File: src/rtl/mfp_ahb_seg_arbiter_if.sv
// AHB-Lite segment bus between the segment arbiter (master) and the segment slave.
// Carries only the transfer signals; clock and reset stay plain ports.
interface mfp_ahb_seg_arbiter_if;
    logic [31:0] HADDR;
    logic [1:0]  HTRANS;
    logic        HWRITE;
    logic [2:0]  HSIZE;
    logic [31:0] HWDATA;
    logic        HREADY;
    logic        HRESP;

    modport master (
        output HADDR, HTRANS, HWRITE, HSIZE, HWDATA,
        input  HREADY, HRESP
    );

    modport slave (
        input  HADDR, HTRANS, HWRITE, HSIZE, HWDATA,
        output HREADY, HRESP
    );
endinterface

File: src/rtl/mfp_ahb_seg_arbiter.sv
// Round-robin arbiter sharing the 7-segment register set between two requesters;
// writes only the changed EN/MSB/LSB/DP registers with single non-pipelined AHB-Lite writes.
module mfp_ahb_seg_arbiter #(
    parameter logic [31:0] SEG_BASE  = 32'h1F70_0000,
    parameter logic [3:0]  OFF_EN    = 4'h0,
    parameter logic [3:0]  OFF_MSB   = 4'h4,
    parameter logic [3:0]  OFF_LSB   = 4'h8,
    parameter logic [3:0]  OFF_DP    = 4'hC,
    parameter bit          FORCE_ALL = 1'b0
) (
    input  logic        HCLK,
    input  logic        HRESET,
    input  logic        req0,
    input  logic        req1,
    input  logic [7:0]  en0,
    input  logic [7:0]  en1,
    input  logic [63:0] dig0,
    input  logic [63:0] dig1,
    input  logic [7:0]  dp0,
    input  logic [7:0]  dp1,
    output logic        ack0,
    output logic        ack1,
    output logic        err,
    output logic        busy,
    mfp_ahb_seg_arbiter_if.master ahb
);

    localparam int unsigned AW = 32;
    localparam int unsigned DW = 32;
    localparam int unsigned EW = 8;
    localparam int unsigned GW = 64;
    localparam int unsigned NR = 4;

    localparam logic [1:0] HTRANS_IDLE   = 2'b00;
    localparam logic [1:0] HTRANS_NONSEQ = 2'b10;
    localparam logic [2:0] HSIZE_WORD    = 3'b010;

    localparam logic [1:0] IDX_EN  = 2'd0;
    localparam logic [1:0] IDX_MSB = 2'd1;
    localparam logic [1:0] IDX_LSB = 2'd2;
    localparam logic [1:0] IDX_DP  = 2'd3;

    typedef enum logic [1:0] {IDLE, ADDR, DATA, DONE} state_t;

    typedef struct packed {
        logic [EW-1:0] en;
        logic [GW-1:0] dig;
        logic [EW-1:0] dp;
    } seg_img_t;

    // Shadow reset value matches the slave's register reset values.
    localparam seg_img_t SH_RESET = '{en: 8'hFF, dig: 64'h0, dp: 8'hFF};

    state_t        state_q, state_d;
    seg_img_t      img_q, img_d;
    seg_img_t      sh_q, sh_d;
    logic [NR-1:0] dirty_q, dirty_d;
    logic          gnt_q, gnt_d;
    logic          last_q, last_d;
    logic          err_flag_q, err_flag_d;
    logic [AW-1:0] haddr_q, haddr_d;
    logic [1:0]    htrans_q, htrans_d;
    logic          hwrite_q, hwrite_d;
    logic [DW-1:0] hwdata_q, hwdata_d;
    logic          ack0_d, ack1_d, err_d, busy_d;
    logic          gnt_new;
    logic [1:0]    sel_cur, sel_nxt;

    // Lowest set dirty bit gives the fixed EN, MSB, LSB, DP service order.
    function automatic logic [1:0] first_dirty(input logic [NR-1:0] d);
        first_dirty = IDX_EN;
        for (int i = NR - 1; i >= 0; i--) begin
            if (d[i]) first_dirty = 2'(i);
        end
    endfunction

    function automatic logic [3:0] reg_offset(input logic [1:0] s);
        case (s)
            IDX_EN:  reg_offset = OFF_EN;
            IDX_MSB: reg_offset = OFF_MSB;
            IDX_LSB: reg_offset = OFF_LSB;
            default: reg_offset = OFF_DP;
        endcase
    endfunction

    function automatic logic [DW-1:0] reg_value(input seg_img_t im, input logic [1:0] s);
        case (s)
            IDX_EN:  reg_value = DW'(im.en);
            IDX_MSB: reg_value = im.dig[GW-1:DW];
            IDX_LSB: reg_value = im.dig[DW-1:0];
            default: reg_value = DW'(im.dp);
        endcase
    endfunction

    always_ff @(posedge HCLK) begin
        if (HRESET) begin
            state_q    <= IDLE;
            img_q      <= '0;
            sh_q       <= SH_RESET;
            dirty_q    <= '0;
            gnt_q      <= 1'b0;
            last_q     <= 1'b1;
            err_flag_q <= 1'b0;
            haddr_q    <= '0;
            htrans_q   <= HTRANS_IDLE;
            hwrite_q   <= 1'b0;
            hwdata_q   <= '0;
            ack0       <= 1'b0;
            ack1       <= 1'b0;
            err        <= 1'b0;
            busy       <= 1'b0;
        end else begin
            state_q    <= state_d;
            img_q      <= img_d;
            sh_q       <= sh_d;
            dirty_q    <= dirty_d;
            gnt_q      <= gnt_d;
            last_q     <= last_d;
            err_flag_q <= err_flag_d;
            haddr_q    <= haddr_d;
            htrans_q   <= htrans_d;
            hwrite_q   <= hwrite_d;
            hwdata_q   <= hwdata_d;
            ack0       <= ack0_d;
            ack1       <= ack1_d;
            err        <= err_d;
            busy       <= busy_d;
        end
    end

    always_comb begin
        state_d    = state_q;
        img_d      = img_q;
        sh_d       = sh_q;
        dirty_d    = dirty_q;
        gnt_d      = gnt_q;
        last_d     = last_q;
        err_flag_d = err_flag_q;
        haddr_d    = haddr_q;
        hwdata_d   = hwdata_q;
        htrans_d   = HTRANS_IDLE;
        hwrite_d   = 1'b0;
        ack0_d     = 1'b0;
        ack1_d     = 1'b0;
        err_d      = 1'b0;
        gnt_new    = last_q;
        sel_cur    = first_dirty(dirty_q);

        case (state_q)
            IDLE: begin
                if (req0 || req1) begin
                    gnt_new = (req0 && req1) ? ~last_q : req1;
                    gnt_d   = gnt_new;
                    last_d  = gnt_new;
                    img_d   = gnt_new ? seg_img_t'({en1, dig1, dp1})
                                      : seg_img_t'({en0, dig0, dp0});
                    if (FORCE_ALL) begin
                        dirty_d = '1;
                    end else begin
                        dirty_d = {img_d.dp != sh_q.dp,
                                   img_d.dig[DW-1:0] != sh_q.dig[DW-1:0],
                                   img_d.dig[GW-1:DW] != sh_q.dig[GW-1:DW],
                                   img_d.en != sh_q.en};
                    end
                    state_d = (dirty_d != '0) ? ADDR : DONE;
                end
            end
            ADDR: begin
                if (ahb.HREADY) state_d = DATA;
            end
            DATA: begin
                if (ahb.HREADY) begin
                    if (!ahb.HRESP) begin
                        case (sel_cur)
                            IDX_EN:  sh_d.en            = img_q.en;
                            IDX_MSB: sh_d.dig[GW-1:DW]  = img_q.dig[GW-1:DW];
                            IDX_LSB: sh_d.dig[DW-1:0]   = img_q.dig[DW-1:0];
                            default: sh_d.dp            = img_q.dp;
                        endcase
                        dirty_d[sel_cur] = 1'b0;
                        state_d = (dirty_d != '0) ? ADDR : DONE;
                    end else begin
                        err_flag_d = 1'b1;
                        dirty_d    = '0;
                        state_d    = DONE;
                    end
                end
            end
            DONE: begin
                err_flag_d = 1'b0;
                state_d    = IDLE;
            end
            default: state_d = IDLE;
        endcase

        // Bus outputs are registered, so they are derived from the state being entered.
        sel_nxt = first_dirty(dirty_d);
        if (state_d == ADDR) begin
            htrans_d = HTRANS_NONSEQ;
            hwrite_d = 1'b1;
            haddr_d  = SEG_BASE + AW'(reg_offset(sel_nxt));
        end
        if (state_d == DATA) hwdata_d = reg_value(img_d, sel_nxt);
        if (state_d == DONE) begin
            ack0_d = ~gnt_d;
            ack1_d = gnt_d;
            err_d  = err_flag_d;
        end
        busy_d = (state_d != IDLE);
    end

    assign ahb.HADDR  = haddr_q;
    assign ahb.HTRANS = htrans_q;
    assign ahb.HWRITE = hwrite_q;
    assign ahb.HSIZE  = HSIZE_WORD;
    assign ahb.HWDATA = hwdata_q;

endmodule
File: src/flat_wrapper.sv
// flat-port wrapper written by rule: the top's interface ports become plain ports
module mfp_ahb_seg_arbiter_flat 
#(
    parameter logic [31:0] SEG_BASE  = 32'h1F70_0000,
    parameter logic [3:0]  OFF_EN    = 4'h0,
    parameter logic [3:0]  OFF_MSB   = 4'h4,
    parameter logic [3:0]  OFF_LSB   = 4'h8,
    parameter logic [3:0]  OFF_DP    = 4'hC,
    parameter bit          FORCE_ALL = 1'b0
)
  (HCLK, HRESET, req0, req1, en0, en1, dig0, dig1, dp0, dp1, ack0, ack1, err, busy, ahb_HADDR, ahb_HTRANS, ahb_HWRITE, ahb_HSIZE, ahb_HWDATA, ahb_HREADY, ahb_HRESP);
  mfp_ahb_seg_arbiter_if ahb_i ();
  input  logic HCLK;
  input  logic HRESET;
  input  logic req0;
  input  logic req1;
  input  logic [7:0] en0;
  input  logic [7:0] en1;
  input  logic [63:0] dig0;
  input  logic [63:0] dig1;
  input  logic [7:0] dp0;
  input  logic [7:0] dp1;
  output logic ack0;
  output logic ack1;
  output logic err;
  output logic busy;
  output wire logic [$bits(ahb_i.HADDR)-1:0] ahb_HADDR;
  output wire logic [$bits(ahb_i.HTRANS)-1:0] ahb_HTRANS;
  output wire logic [$bits(ahb_i.HWRITE)-1:0] ahb_HWRITE;
  output wire logic [$bits(ahb_i.HSIZE)-1:0] ahb_HSIZE;
  output wire logic [$bits(ahb_i.HWDATA)-1:0] ahb_HWDATA;
  input wire logic [$bits(ahb_i.HREADY)-1:0] ahb_HREADY;
  input wire logic [$bits(ahb_i.HRESP)-1:0] ahb_HRESP;
  assign ahb_HADDR = ahb_i.HADDR;
  assign ahb_HTRANS = ahb_i.HTRANS;
  assign ahb_HWRITE = ahb_i.HWRITE;
  assign ahb_HSIZE = ahb_i.HSIZE;
  assign ahb_HWDATA = ahb_i.HWDATA;
  assign ahb_i.HREADY = ahb_HREADY;
  assign ahb_i.HRESP = ahb_HRESP;
  mfp_ahb_seg_arbiter #(.SEG_BASE(SEG_BASE), .OFF_EN(OFF_EN), .OFF_MSB(OFF_MSB), .OFF_LSB(OFF_LSB), .OFF_DP(OFF_DP), .FORCE_ALL(FORCE_ALL)) u_core (.HCLK(HCLK), .HRESET(HRESET), .req0(req0), .req1(req1), .en0(en0), .en1(en1), .dig0(dig0), .dig1(dig1), .dp0(dp0), .dp1(dp1), .ack0(ack0), .ack1(ack1), .err(err), .busy(busy), .ahb(ahb_i));
endmodule
File: config.mk
export PLATFORM = asap7
export DESIGN_NAME = mfp_ahb_seg_arbiter_flat
export DESIGN_NICKNAME = d
export VERILOG_FILES = /design/src/rtl/mfp_ahb_seg_arbiter_if.sv /design/src/rtl/mfp_ahb_seg_arbiter.sv /design/src/flat_wrapper.sv
export SDC_FILE = /design/constraint.sdc
export NUM_CORES = 1
export LEC_CHECK = 0
export ABC_AREA = 1
export BUFFER_PORTS_ARGS = -buffer_cell BUFx2_ASAP7_75t_R
export CAP_MARGIN = 15
export CORE_ASPECT_RATIO = 0.6
export CORE_MARGIN = 2
export CORE_UTILIZATION = 60
export CORNER = TC
export CTS_CLUSTER_DIAMETER = 40
export DETAILED_ROUTE_END_ITERATION = 10
export GPL_TIMING_DRIVEN = 0
export PLACE_DENSITY = 0.84
export REMOVE_ABC_BUFFERS = 1
export SYNTH_ARGS = -nofsm -noshare
export SYNTH_HDL_FRONTEND = slang
export SYNTH_SLANG_ARGS = --single-unit
File: constraint.sdc
# times in ps, capacitances in fF
create_clock -name HCLK -period 671 [get_ports HCLK]
set_input_delay 100.65 -clock HCLK [delete_from_list [all_inputs] [get_ports HCLK]]
set_output_delay 100.65 -clock HCLK [all_outputs]
set_load 0.5 [all_outputs]
==> results of run 1 <==
-- flip-flops by register name, summed over array words and instances (netlist names), 2 cells and up --
| name | count |
|---|---|
| u_core.state_q | 2 |
| u_core.ahb.HWDATA | 32 |
| u_core.sh_q | 80 |
| u_core.dirty_q | 4 |
| u_core.ahb.HADDR | 3 |
| u_core.img_q | 80 |
-- layout make-up --
type | count | area, sq um
multi-input combinational | 1260 | 125
fill | 1828 | 111
sequential | 209 | 60.9
timing repair buffer | 263 | 25.5
inverter | 285 | 12.5
clock buffer | 18 | 4.40
tap | 106 | 3.09
tie | 26 | 1.14
clock inverter | 2 | 0.481
-- tightest hold or removal path: stages --
cell                 delay, ps
BUFx2_ASAP7_75t_R           20
AOI21x1_ASAP7_75t_R         16
NOR2x1_ASAP7_75t_R          10
-- through the flow --
step                utilization, %  setup WS (ps)  total power, mW  cells  TNS (ps)
detailed placement            66.4          -42.0            0.795   2149     -1054
global placement              63.4           -754            0.799   2099    -99789
global route                  67.8           6.80             1.09   2169         0
CTS                           67.8           39.7             1.06   2169         0
floorplan                        -           -516            0.719   1780    -35073
finish                        67.8           19.9             1.06   2169         0
-- metal layers --
layer,track usage (%),vias to the layer above,wire [microns]
M1,-,6200,-
M6,0,0,0
M2,23.7,8258,1710
M3,22.3,912,2300
M5,3.33,0,276
M7,0,-,0
M4,2.76,233,466
-- placed cells by master, fill, tap and decap left out, types with 2 or more instances in the layout --
cell / instances
AND2x2_ASAP7_75t_R: 66
AND3x1_ASAP7_75t_R: 37
AND4x1_ASAP7_75t_R: 8
AO21x1_ASAP7_75t_R: 119
AO22x1_ASAP7_75t_R: 2
AOI21x1_ASAP7_75t_R: 73
AOI22x1_ASAP7_75t_R: 5
BUFx10_ASAP7_75t_R: 26
BUFx16f_ASAP7_75t_R: 15
BUFx2_ASAP7_75t_R: 214
BUFx6f_ASAP7_75t_R: 19
BUFx8_ASAP7_75t_R: 3
DFFHQNx1_ASAP7_75t_R: 209
INVx1_ASAP7_75t_R: 282
INVx2_ASAP7_75t_R: 2
NAND2x1_ASAP7_75t_R: 290
NAND2x2_ASAP7_75t_R: 2
NAND3x1_ASAP7_75t_R: 19
NOR2x1_ASAP7_75t_R: 303
NOR3x1_ASAP7_75t_R: 5
OA211x2_ASAP7_75t_R: 66
OA21x2_ASAP7_75t_R: 79
OAI21x1_ASAP7_75t_R: 139
OR3x1_ASAP7_75t_R: 3
TIELOx1_ASAP7_75t_R: 25
XOR2x2_ASAP7_75t_R: 43
-- power groups by stage --
| stage | registers (mW) | logic (mW) | clock network (mW) |
|---|---|---|---|
| 6_report | 0.424 | 0.359 | 0.274 |
| 5_1_grt | 0.425 | 0.375 | 0.287 |
| 4_1_cts | 0.425 | 0.359 | 0.274 |
| 3_5_place_dp | 0.437 | 0.357 | 0 |
| 3_3_place_gp | 0.437 | 0.362 | 0 |
| 2_1_floorplan | 0.436 | 0.284 | 0 |
-- cells by family after synthesis --
| group | Yosys count |
|---|---|
| compound gates | 483 |
| buf+inv | 415 |
| flops | 209 |
| xor+xnor | 43 |
| simple gates | 734 |
| other cells | 2 |
-- worst min-delay path by stage --
stage	to	start	slack (ps)	cells after the start
after floorplan	u_core.ahb.HWDATA[10]$_SDFFE_PP0P_	u_core.ahb.HWDATA[10]$_SDFFE_PP0P_	65	2
after global routing	u_core.err_flag_q$_SDFF_PP0_	ahb_HRESP	50	3
final	u_core.err_flag_q$_SDFF_PP0_	ahb_HRESP	52	3
after CTS	u_core.err_flag_q$_SDFF_PP0_	ahb_HRESP	50	3
after detailed placement	u_core.sh_q[2]$_SDFFE_PP1P_	u_core.sh_q[2]$_SDFFE_PP1P_	68	2
after global placement	u_core.err_flag_q$_SDFF_PP0_	u_core.err_flag_q$_SDFF_PP0_	67	3
==> flow_results.org, run 1 <==
** Route
- Via count of the routed design :: 15603
- Number of iterations in the first detailed-routing pass :: 4
- After the first detailed-routing iteration, the DRC count stood at 294.
- Once detail routing completed, the nets flagged for antenna violations numbered 0.
- Remaining design rule violation count :: 0
- Using the TritonRoute via totals, the vias-per-cell ratio works out to 7.19.
- After detailed routing, the average wire length per cell comes to 2.19 microns.
- Summed over all layers, the routed wires come to about 4800 microns.

** Setup path
- The most critical setup path has its endpoint at u_core.ahb.HWDATA[23]$_SDFFE_PP0P_.
- Measured in cells, the most critical reg-to-reg path has a length of 18.
- Critical path peak fanout :: 17
- Critical path depth :: 19
- Type of origin of the critical path :: input pin
- Buffers plus inverters on the worst setup path :: 6
- Origin of the critical flop-to-flop path :: u_core.last_q$_SDFFE_PP1P_
- Top cell family by delay on the critical path :: buffers and inverters
- The slowest stage of the critical path belongs to the cell AOI21x1_ASAP7_75t_R.
- For flop-to-flop paths, the worst setup slack is 24 ps.
- Launching element of the worst setup path :: req1
- CP Data Arrival Time :: 716 ps
- Type of the worst setup path :: input pin to register
- The cell that appears most often on the critical path is NOR2x1_ASAP7_75t_R.
- At the worst endpoint, the required time is 736 ps.
- Walking the worst path, the cells encountered are BUFx2, INVx1, AOI21x1, BUFx10, BUFx10, BUFx6f, NOR2x1, NOR2x1, XOR2x2, NOR2x1, NAND2x1, NOR2x1, NAND2x1, OAI21x1, AOI21x1, AOI21x1, BUFx10, AND3x1, OA21x2.
- Crit end category :: register
- The worst register-to-register path ends at u_core.ahb.HWDATA[23]$_SDFFE_PP0P_.
- In this design, the stage delay of the slowest critical-path cell is 86 ps.

** Global routing
- The first global-routing pass estimated between 7000 and 8000 microns of wire.
- Remaining global-route overflow :: 0
- Global routing used between 10% and 20% of the available tracks across all layers.
- Entering global routing, the biggest net connects 48 pins.
- Via count of the first global-routing pass :: roughly 15000

** Die
- The die is 28.1 microns wide.
- The die covers approximately 520 sq um.
- After floorplanning, the core was sized to cover 344 sq um.
- Boundary Pins :: 240
- Once the floorplan was initialized, standard cells occupied between 60% and 70% of the core.
- In this run the vertical extent of the chip is 18.5 microns.
- Number of rows created at floorplan :: 53

** Clock tree
- Total CTS buffers :: 13
- Quantity of gates resized following cts :: 0
- Post-CTS Hold Buffers :: 0
- TritonCTS built the clock tree.
- Post-CTS setup buffer count :: 0
- Clock tree synthesis found a total of 209 sinks.
- # H-tree levels :: 1
- Clock transition time at the flip-flop clock pins of the worst setup and hold paths :: approximately 18 ps
- In this run the clock root is driven by a BUFx8_ASAP7_75t_R.
- Counting along the longest clock path gives a buffer depth of 3.
- At the later pin of the worst-skew pair, clock insertion delay measures 81 ps.

** Power
- The share of total power dissipated in the clock network is between 20% and 30%.
- VDD sags by at most 2330 uV.
- Dividing total power by cell area gives a power density of 4540 mW/mm^2.
- Combinational cells account for 34.0% of the total power.
- Net Switching :: 356 uW
- In this run the static leakage power is ~200 nW.
- Of the total power, the share spent switching nets is 33.6%.
- Int Pwr :: 702 uW
- Sequential group share of total power :: 40.1%

** Synthesis
- In this run the mean area of a mapped cell was 0.111 sq um.
- Most area-consuming cells after synthesis :: DFFHQNx1_ASAP7_75t_R 29%, NOR2x1_ASAP7_75t_R 13%, NAND2x1_ASAP7_75t_R 12%
- For this run, the number of Yosys warnings is 1.
- Post-synthesis async set-or-reset flop share :: 0%
- Among all flip-flop cells after synthesis, the most frequent one is DFFHQNx1_ASAP7_75t_R.
- Post-synthesis cell area :: between 200 and 250 sq um
- NOR2x1_ASAP7_75t_R is the most common cell in the netlist.
- Arithmetic-cell share of the synthesized area counting full adders, half adders and majority gates :: 0%
- Biggest area consumer among synthesized cells :: DFFHQNx1_ASAP7_75t_R
- Compound-cell area share of the yosys netlist :: 24.7%
- Ranking of synthesized cells by instance count :: 303 x NOR2x1_ASAP7_75t_R, 290 x NAND2x1_ASAP7_75t_R, 284 x INVx1_ASAP7_75t_R
- Number of storage elements in the synthesis netlist :: between 200 and 250
- Fraction of synthesized cell area in xor and xnor cells :: 3.29%
- Fraction of the mapped netlist area in simple logic gates :: 31.6%
- Sequential cells were found to cover between 20 and 30% of the synthesized design area.
- Of the post-synthesis cell area, the dominant cell type holds between 20% and 30%.
- Synthesized netlist cell count :: 1886
- Number of unique standard cell types used by synthesis :: 28
- By area, the combinational part of the netlist is dominated by simple AND/OR/NAND/NOR gates.

** Outcome
- Run status :: finished clean

** Timing
- Across the routed clock network, the largest skew measured is 7.72 ps.
- Setup repair after global routing left no endpoint under its margin.
- Max-slew violations :: 0
- Worst-case hold slack :: 51.6 ps
- Max-slew headroom :: between 50% and 60%
- Based on the critical path, the design can be clocked at up to 1540 MHz.
- For the pin with the worst max-slew slack, the measured transition is 157 ps.
- The hold violation count in the final report came to 0.
- Setup violations remaining at the end of the flow were counted as 0.
- The final critical path takes up 97.0% of the cycle.
- Final min period :: 651 ps

** Placement
- Count of port buffers added during placement :: around 210
- Routability congestion estimate :: 0.558
- Half-perimeter wire length of the detailed placement result :: between 3000 and 4000 microns
- Summing all placed instances gives a cell area of 228 sq um.

** Hold path
- Worst min path class :: input pin to register

** Flow run
- Max-cap violations in this run came to 0.

** Cells and area
- The area growth from synthesis to layout is 11.2%.
- The finished cells cover approximately 230 sq um.
- Diodes inserted :: 0
- The post-route netlist has 26.3% of its cells at a drive strength greater than 1.
- Final nets :: 2224
No activity file was read; power rests on OpenSTA's default activity.
==> run 2: changes to the inputs <==
- CAP_MARGIN: 15 -> not set
- CTS_BUF_LIST: not set -> BUFx2_ASAP7_75t_R
==> flow_results.org, run 2 (synthesis gave the netlist of run 1 again) <==
** Clock tree
- TritonCTS clock tree :: built
- Root buffer cell :: BUFx2_ASAP7_75t_R
- Post-CTS Hold Buffers :: 0
- Post-CTS setup buffer count :: 0
- In this run the number of H-tree levels came out at 2.
- Buffers from clock root to sink, at most :: 3
- Quantity of gates resized following cts :: 0
- Total CTS buffers :: 36
- Clock insertion delay at the later pin of the skew report :: around 93 ps
- Clock transition time at the flip-flop clock pins of the worst setup and hold paths :: 26 ps
- Counting every sink on the clock net gives 209.

** Setup path
- The most numerous cell type found on the critical path is NOR2x1_ASAP7_75t_R.
- Data arrives at the worst endpoint at 724 ps.
- Among all stages on the critical path, the largest delay is contributed by AOI21x1_ASAP7_75t_R.
- The critical path contains buffers and inverters numbering 5 combined.
- In this design, the stage delay of the slowest critical-path cell is a little over 80 ps.
- Top cell family by delay on the critical path :: compound AO/OA/AOI/OAI gates
- Type of origin of the critical path :: register
- The signal on the critical path passes through INVx1, AOI21x1, BUFx10, BUFx10, BUFx6f, NOR2x1, NOR2x1, XOR2x2, NOR2x1, NAND2x1, NOR2x1, NAND2x1, OAI21x1, AOI21x1, AOI21x1, BUFx10, AND3x1, OA21x2.
- Type of the worst setup path :: register to register
- Endpoint required time on the critical path :: between 700 and 800 ps
- Crit end category :: register
- Of all nets on the critical path, the largest fanout is 17.

** Route
- In the routed design, unresolved DRC markers number 0.
- Via count of the routed design :: 15772
- Routed WL per cell :: 2.16 microns
- WL M4 :: approximately 510 microns
- After detailed routing, the total wire length is approximately 4800 microns.
- DRT iter0 DRCs :: 308
- Amount of wire on M3 after detailed routing :: 2260 microns
- The detail route stage leaves a number of antenna-violating nets equal to 0.
- The detailed router put a total of 1690 microns of wire on M2.
- The first detailed-routing pass ran for 4 iterations.
- Vias per cell :: 7.17

** Die
- Overall die height :: 18.5 microns
- Die ar. :: 520 sq um
- Area of the core :: 344 sq um
- Number of rows created at floorplan :: 53
- Boundary Pins :: 240
- Measured along the x axis, the die boundary spans approximately 28 microns.
- The initial utilization of the core area, before any placement, comes to 61.0%.

** Timing
- The final count of pins violating max slew is 0.
- The hold violation count in the final report was 0.
- Setup repair after global routing left no endpoint under its margin.
- Final min period :: 647 ps
- Setup violations remaining at the end of the flow were counted as 0.
- After layout, the worst path uses 96.4% of the clock period.
- Across all setup checks in the final design, the least slack found is 24.0 ps.
- Adding up every negative setup slack in the final design gives 0 ps.
- Max-slew headroom :: 50.7%
- Derived from the worst setup path, the maximum achievable clock frequency is 1550 MHz.
- Transition time at the pin with the least slew margin :: 158 ps
- Across the routed clock network, the largest skew measured is 8.80 ps.
- Worst-case hold slack :: 39.3 ps

** Power
- Net Switching :: 350 uW
- Pwr Density :: 4230 mW/mm^2
- Post-layout total power :: 981 uW
- VDD sags by at most 1290 uV.
- The internal power of the cells totals 630 uW.
- The analysis attributes to cell leakage a power of about 200 nW.
- Sequential group share of total power :: between 40 and 50%
- The clock network accounts for between 20% and 30% of the total power.
- Of the total power, the share spent switching nets is 35.7%.
- Combinational logic is responsible for 36.6% of the overall power.

** Flow run
- Max-cap violations :: 0

** Cells and area
- Final instance count without filler cells :: 2199
- Commonest cells after routing, fill and taps aside :: 303 x NOR2x1_ASAP7_75t_R, 290 x NAND2x1_ASAP7_75t_R, 282 x INVx1_ASAP7_75t_R
- Synth-to-Final Area Change :: 10.6%
- After filler insertion, the fill cell instance count of the layout stands at 1861.
- Once layout is complete, the utilization of the core stands at 67.4%.
- In the final layout, the share of cells above drive strength 1 is 27.3%.
- Combined flip-flop and latch cell area :: 60.9 sq um
- The multi-input combinational cells in the finished layout cover a total of 125 sq um.
- Leading cell type in the layout, fill and taps excluded :: NOR2x1_ASAP7_75t_R
- With fillers left out, the area of the finished cells amounts to 232 sq um.
- 0 antenna diodes ended up in the layout.
- For this run, the post-layout net count is 2247.

** Outcome
- The flow ran to the end, and the final reports show no timing, DRC or antenna violations.

** Placement
- Post-placement setup slack :: -42.0 ps
- Post-Place Cells :: 2149
- Routability congestion estimate :: between 0.5 and 0.6
- Input and output buffers added on the ports amount to 213.
- The HPWL after detailed placement is around 3800 microns.
- Cell area after placement :: ~230 sq um

** Global routing
- GR Util All Layers :: between 10% and 20%
- Via count of the first global-routing pass :: roughly 15000
- Wire length of the first global-routing pass :: 7380 microns
- Global routing finished with a remaining overflow of 0.
- Entering global routing, the biggest net connects 48 pins.

** Hold path
- The path class of the tightest hold or removal check is input pin to register.
## run 2: layout make-up
cell class | count | area share (%)
clock buffers | 47 | 1.48
clock inverters | 3 | 0.0755
inverters | 285 | 5.41
multi-input cells | 1260 | 53.9
flip-flops and latches | 209 | 26.3
well taps | 106 | 1.33
tie cells | 26 | 0.491
repair buffers | 263 | 11.0
## run 2: layer usage
layer / GRT usage, % / part of all wire [%]
M2: 23.6 / 36
M3: 22.0 / 48
M4: 3.22 / 11
M5: 3.80 / 6.0
M6: 0 / 0
M7: 0 / 0
## run 2: power groups by stage
stage               Sequential [mW]  Clock (mW)  Combinational [mW]
floorplan                     0.436           0               0.284
global placement              0.437           0               0.362
detailed placement            0.437           0               0.357
CTS                           0.422       0.201               0.359
global route                  0.423       0.216               0.375
finish                        0.422       0.201               0.358
## run 2: worst register-to-register path, delay by kind of cell, from the launching register on
kind | cells | stage delay [ps]
buffers and inverters | 5 | 189
flip-flops | 1 | 61
AO/OA/AOI/OAI | 5 | 211
AND/OR/NAND/NOR | 7 | 140
XOR/XNOR | 1 | 31
## run 2: final timing paths
kind,slack (ps),startpoint,cells past startpoint,to
max reg2reg,24,u_core.last_q$_SDFFE_PP1P_,18,u_core.ahb.HWDATA[23]$_SDFFE_PP0P_
max,24,u_core.last_q$_SDFFE_PP1P_,18,u_core.ahb.HWDATA[23]$_SDFFE_PP0P_
min,39,ahb_HRESP,3,u_core.err_flag_q$_SDFF_PP0_
min reg2reg,63,u_core.img_q[76]$_SDFF_PP0_,2,u_core.sh_q[76]$_SDFFE_PP1P_
==> run 3: changes to the inputs <==
- REMOVE_ABC_BUFFERS: 1 -> not set
==> flow_results.org, run 3 (synthesis gave the netlist of run 1 again) <==
** Timing
- Max-slew violations :: 0
- Sum Neg Setup Slack :: 0 ps
- Worst setup skew after layout :: 12.8 ps
- Transition time at the pin with the least slew margin :: 125 ps
- Setup violations remaining at the end of the flow were counted as 0.
- Period Utilization, post-route :: about four fifths
- Least setup slack across all paths after layout :: 124 ps
- The hold violation count in the final report was 0.
- Counting I/O delays and the setup requirement, the final critical path takes 547 ps.
- Peak Freq :: 1830 MHz
- Max-slew headroom :: 60.8%
- Hold is met by 41.9 ps.
- Setup repair after global routing left no endpoint under its margin.

** Setup path
- Type of the worst setup path :: register to register
- Worst flop-to-flop path endpoint :: u_core.ahb.HWDATA[13]$_SDFFE_PP0P_
- The most critical setup path has its endpoint at u_core.ahb.HWDATA[13]$_SDFFE_PP0P_.
- Type of origin of the critical path :: register
- For the worst setup path, the data arrival time is 625 ps.
- Setup slack on the worst reg-to-reg path comes out at 124 ps.
- Number of cells traversed by the worst register-to-register path :: 18
- Endpoint required time on the critical path :: 749 ps
- The critical path starts at u_core.last_q$_SDFFE_PP1P_.
- The worst setup path is captured at a register.
- In this run the worst path has a maximum fanout of 10.
- The startpoint identified for the worst register-to-register timing path is u_core.last_q$_SDFFE_PP1P_.

** Die
- In this run the standard cell core region covers 344 sq um.
- The die is about 18 microns tall.
- The die covers 520 sq um.
- The initial utilization of the core area, before any placement, comes to 61.0%.
- Width of the die :: 28.1 microns
- Boundary Pins :: 240
- Row generation in the floorplan step produced between 50 and 60 rows.

** Flow run
- Max-cap violations :: 0

** Outcome
- The run finished with clean final reports.

** Power
- Summed over all cells, the static leakage comes to between 150 and 200 nW.
- Pwr Density :: 4260 mW/mm^2
- IR analysis of the VDD net gives a maximum drop of around 1400 uV.

** Route
- After detailed routing, the number of vias per cell comes to around 7.4.
- The routed layout has 16794 vias.
- In the routed design, unresolved DRC markers number 0.
- In this run the remaining antenna-violating nets after routing total 0.
- Final WL :: around 5500 microns
- Routed WL per cell :: 2.40 microns
- After the first detailed-routing iteration, the DRC count stood at around 300.
- Number of iterations in the first detailed-routing pass :: 4

** Clock tree
- Clock tree synthesis inserted a total of 35 buffers.
- Clock insertion delay at the later pin of the skew report :: 97 ps
- The number of setup buffers added after CTS is 0.
- TritonCTS clock tree :: built
- After clock tree synthesis, the clock-pin slew on the worst setup and hold paths is 24 ps.
- Quantity of gates resized following cts :: 0
- Number of sinks on the clock net :: 209
- The tree is rooted in a BUFx2_ASAP7_75t_R.
- # H-tree levels :: 2
- Post-CTS Hold Buffers :: 0
- No sink is reached through more buffers than the 3 on the longest clock path.

** Cells and area
- 0 antenna diodes ended up in the layout.
- Of the cells placed in the final design, the portion with a size suffix greater than 1 is 30.0%.
- Synth-to-Final Area Change :: 11.2%
- Commonest cells after routing, fill and taps aside :: 365 x BUFx2_ASAP7_75t_R, 303 x NOR2x1_ASAP7_75t_R, 290 x NAND2x1_ASAP7_75t_R
- Fillers :: 1884
- Leading cell type in the layout, fill and taps excluded :: BUFx2_ASAP7_75t_R
- After the last flow step, the layout net total stands at 2326.
- Final instance count without filler cells :: 2283

** Global routing
- The first global-routing pass estimated 8220 microns of wire.
- GR Util All Layers :: 12.3%
- After global routing the overflow that remains totals 0.
- The via count of the first global-routing pass came to 15577.
- Entering global routing, the biggest net connects 11 pins.

** Hold path
- Worst min path class :: input pin to register

** Placement
- Routability congestion estimate :: 0.637
- Count of port buffers added during placement :: 213
- In this run, placement finished with an instance count of 2229.
- Detailed placement ended at an HPWL of 4550 microns.
- Timing analysis after detailed placement gives a worst setup slack of about 76 ps.
[run 3: cell types whose count changed in the layout (fill, tap and decap cells not counted), sizes merged]
cell | before | now
BUF | 310 | 390
INV | 288 | 292
[run 3: how the worst min path moves through the flow]
| stage | startpoint | endpoint | cells past startpoint |
|---|---|---|---|
| global placement | u_core.sh_q[79]$_SDFFE_PP1P_ | u_core.sh_q[79]$_SDFFE_PP1P_ | 2 |
| CTS | ahb_HRESP | u_core.err_flag_q$_SDFF_PP0_ | 3 |
| detailed placement | u_core.sh_q[2]$_SDFFE_PP1P_ | u_core.sh_q[2]$_SDFFE_PP1P_ | 2 |
| finish | ahb_HRESP | u_core.err_flag_q$_SDFF_PP0_ | 3 |
| global route | ahb_HRESP | u_core.err_flag_q$_SDFF_PP0_ | 3 |
| floorplan | u_core.err_flag_q$_SDFF_PP0_ | u_core.err_flag_q$_SDFF_PP0_ | 3 |
[run 3: report_power, final]
| part | internal [mW] | switching (mW) |
|---|---|---|
| sequential | 0.406 | 0.0163 |
| clock | 0.0716 | 0.135 |
| combinational | 0.151 | 0.214 |
[run 3: stage by stage]
| step | instance area, sq um | power [mW] | utilization [%] |
|---|---|---|---|
| after floorplan | 211 | 0.723 | - |
| after global placement | 229 | 0.793 | 66.7 |
| after detailed placement | 229 | 0.798 | 66.7 |
| after CTS | 233 | 0.987 | 67.8 |
| after global routing | 233 | 1.02 | 67.8 |
| final | 233 | 0.993 | 67.8 |
[run 3: cell type report]
type	count	area (sq um)	share of cell area, %
repair buffers	213	15.5	6.66
clock buffers	47	3.43	1.47
plain buffers	130	11.2	4.78
multi-input cells	1260	125	53.6
tie cells	26	1.14	0.488
flip-flops and latches	209	60.9	26.1
inverters	285	12.5	5.35
clock inverters	7	0.408	0.175
well taps	106	3.09	1.33
[run 3: routing by layer]
layer  up-vias  GRT usage, %  routed length, microns
M4         281          4.07                     757
M3        1290          23.9                    2450
M5           0          3.74                     295
M7           -             0                       0
M1        6416             -                       -
M6           0             0                       0
M2        8807          28.5                    1980
[run 3: critical path, cell delays in order, from the launching register on]
cell	delay [ps]
DFFHQNx1_ASAP7_75t_R	61
INVx1_ASAP7_75t_R	27
AOI21x1_ASAP7_75t_R	21
BUFx3_ASAP7_75t_R	36
BUFx3_ASAP7_75t_R	41
NAND2x1_ASAP7_75t_R	30
AOI21x1_ASAP7_75t_R	18
INVx1_ASAP7_75t_R	15
NAND2x1_ASAP7_75t_R	11
NAND2x1_ASAP7_75t_R	13
NOR2x1_ASAP7_75t_R	15
NAND2x1_ASAP7_75t_R	18
NOR2x1_ASAP7_75t_R	18
NAND3x1_ASAP7_75t_R	16
AOI21x1_ASAP7_75t_R	26
AOI21x1_ASAP7_75t_R	66
BUFx6f_ASAP7_75t_R	40
AND3x1_ASAP7_75t_R	27
OA21x2_ASAP7_75t_R	22
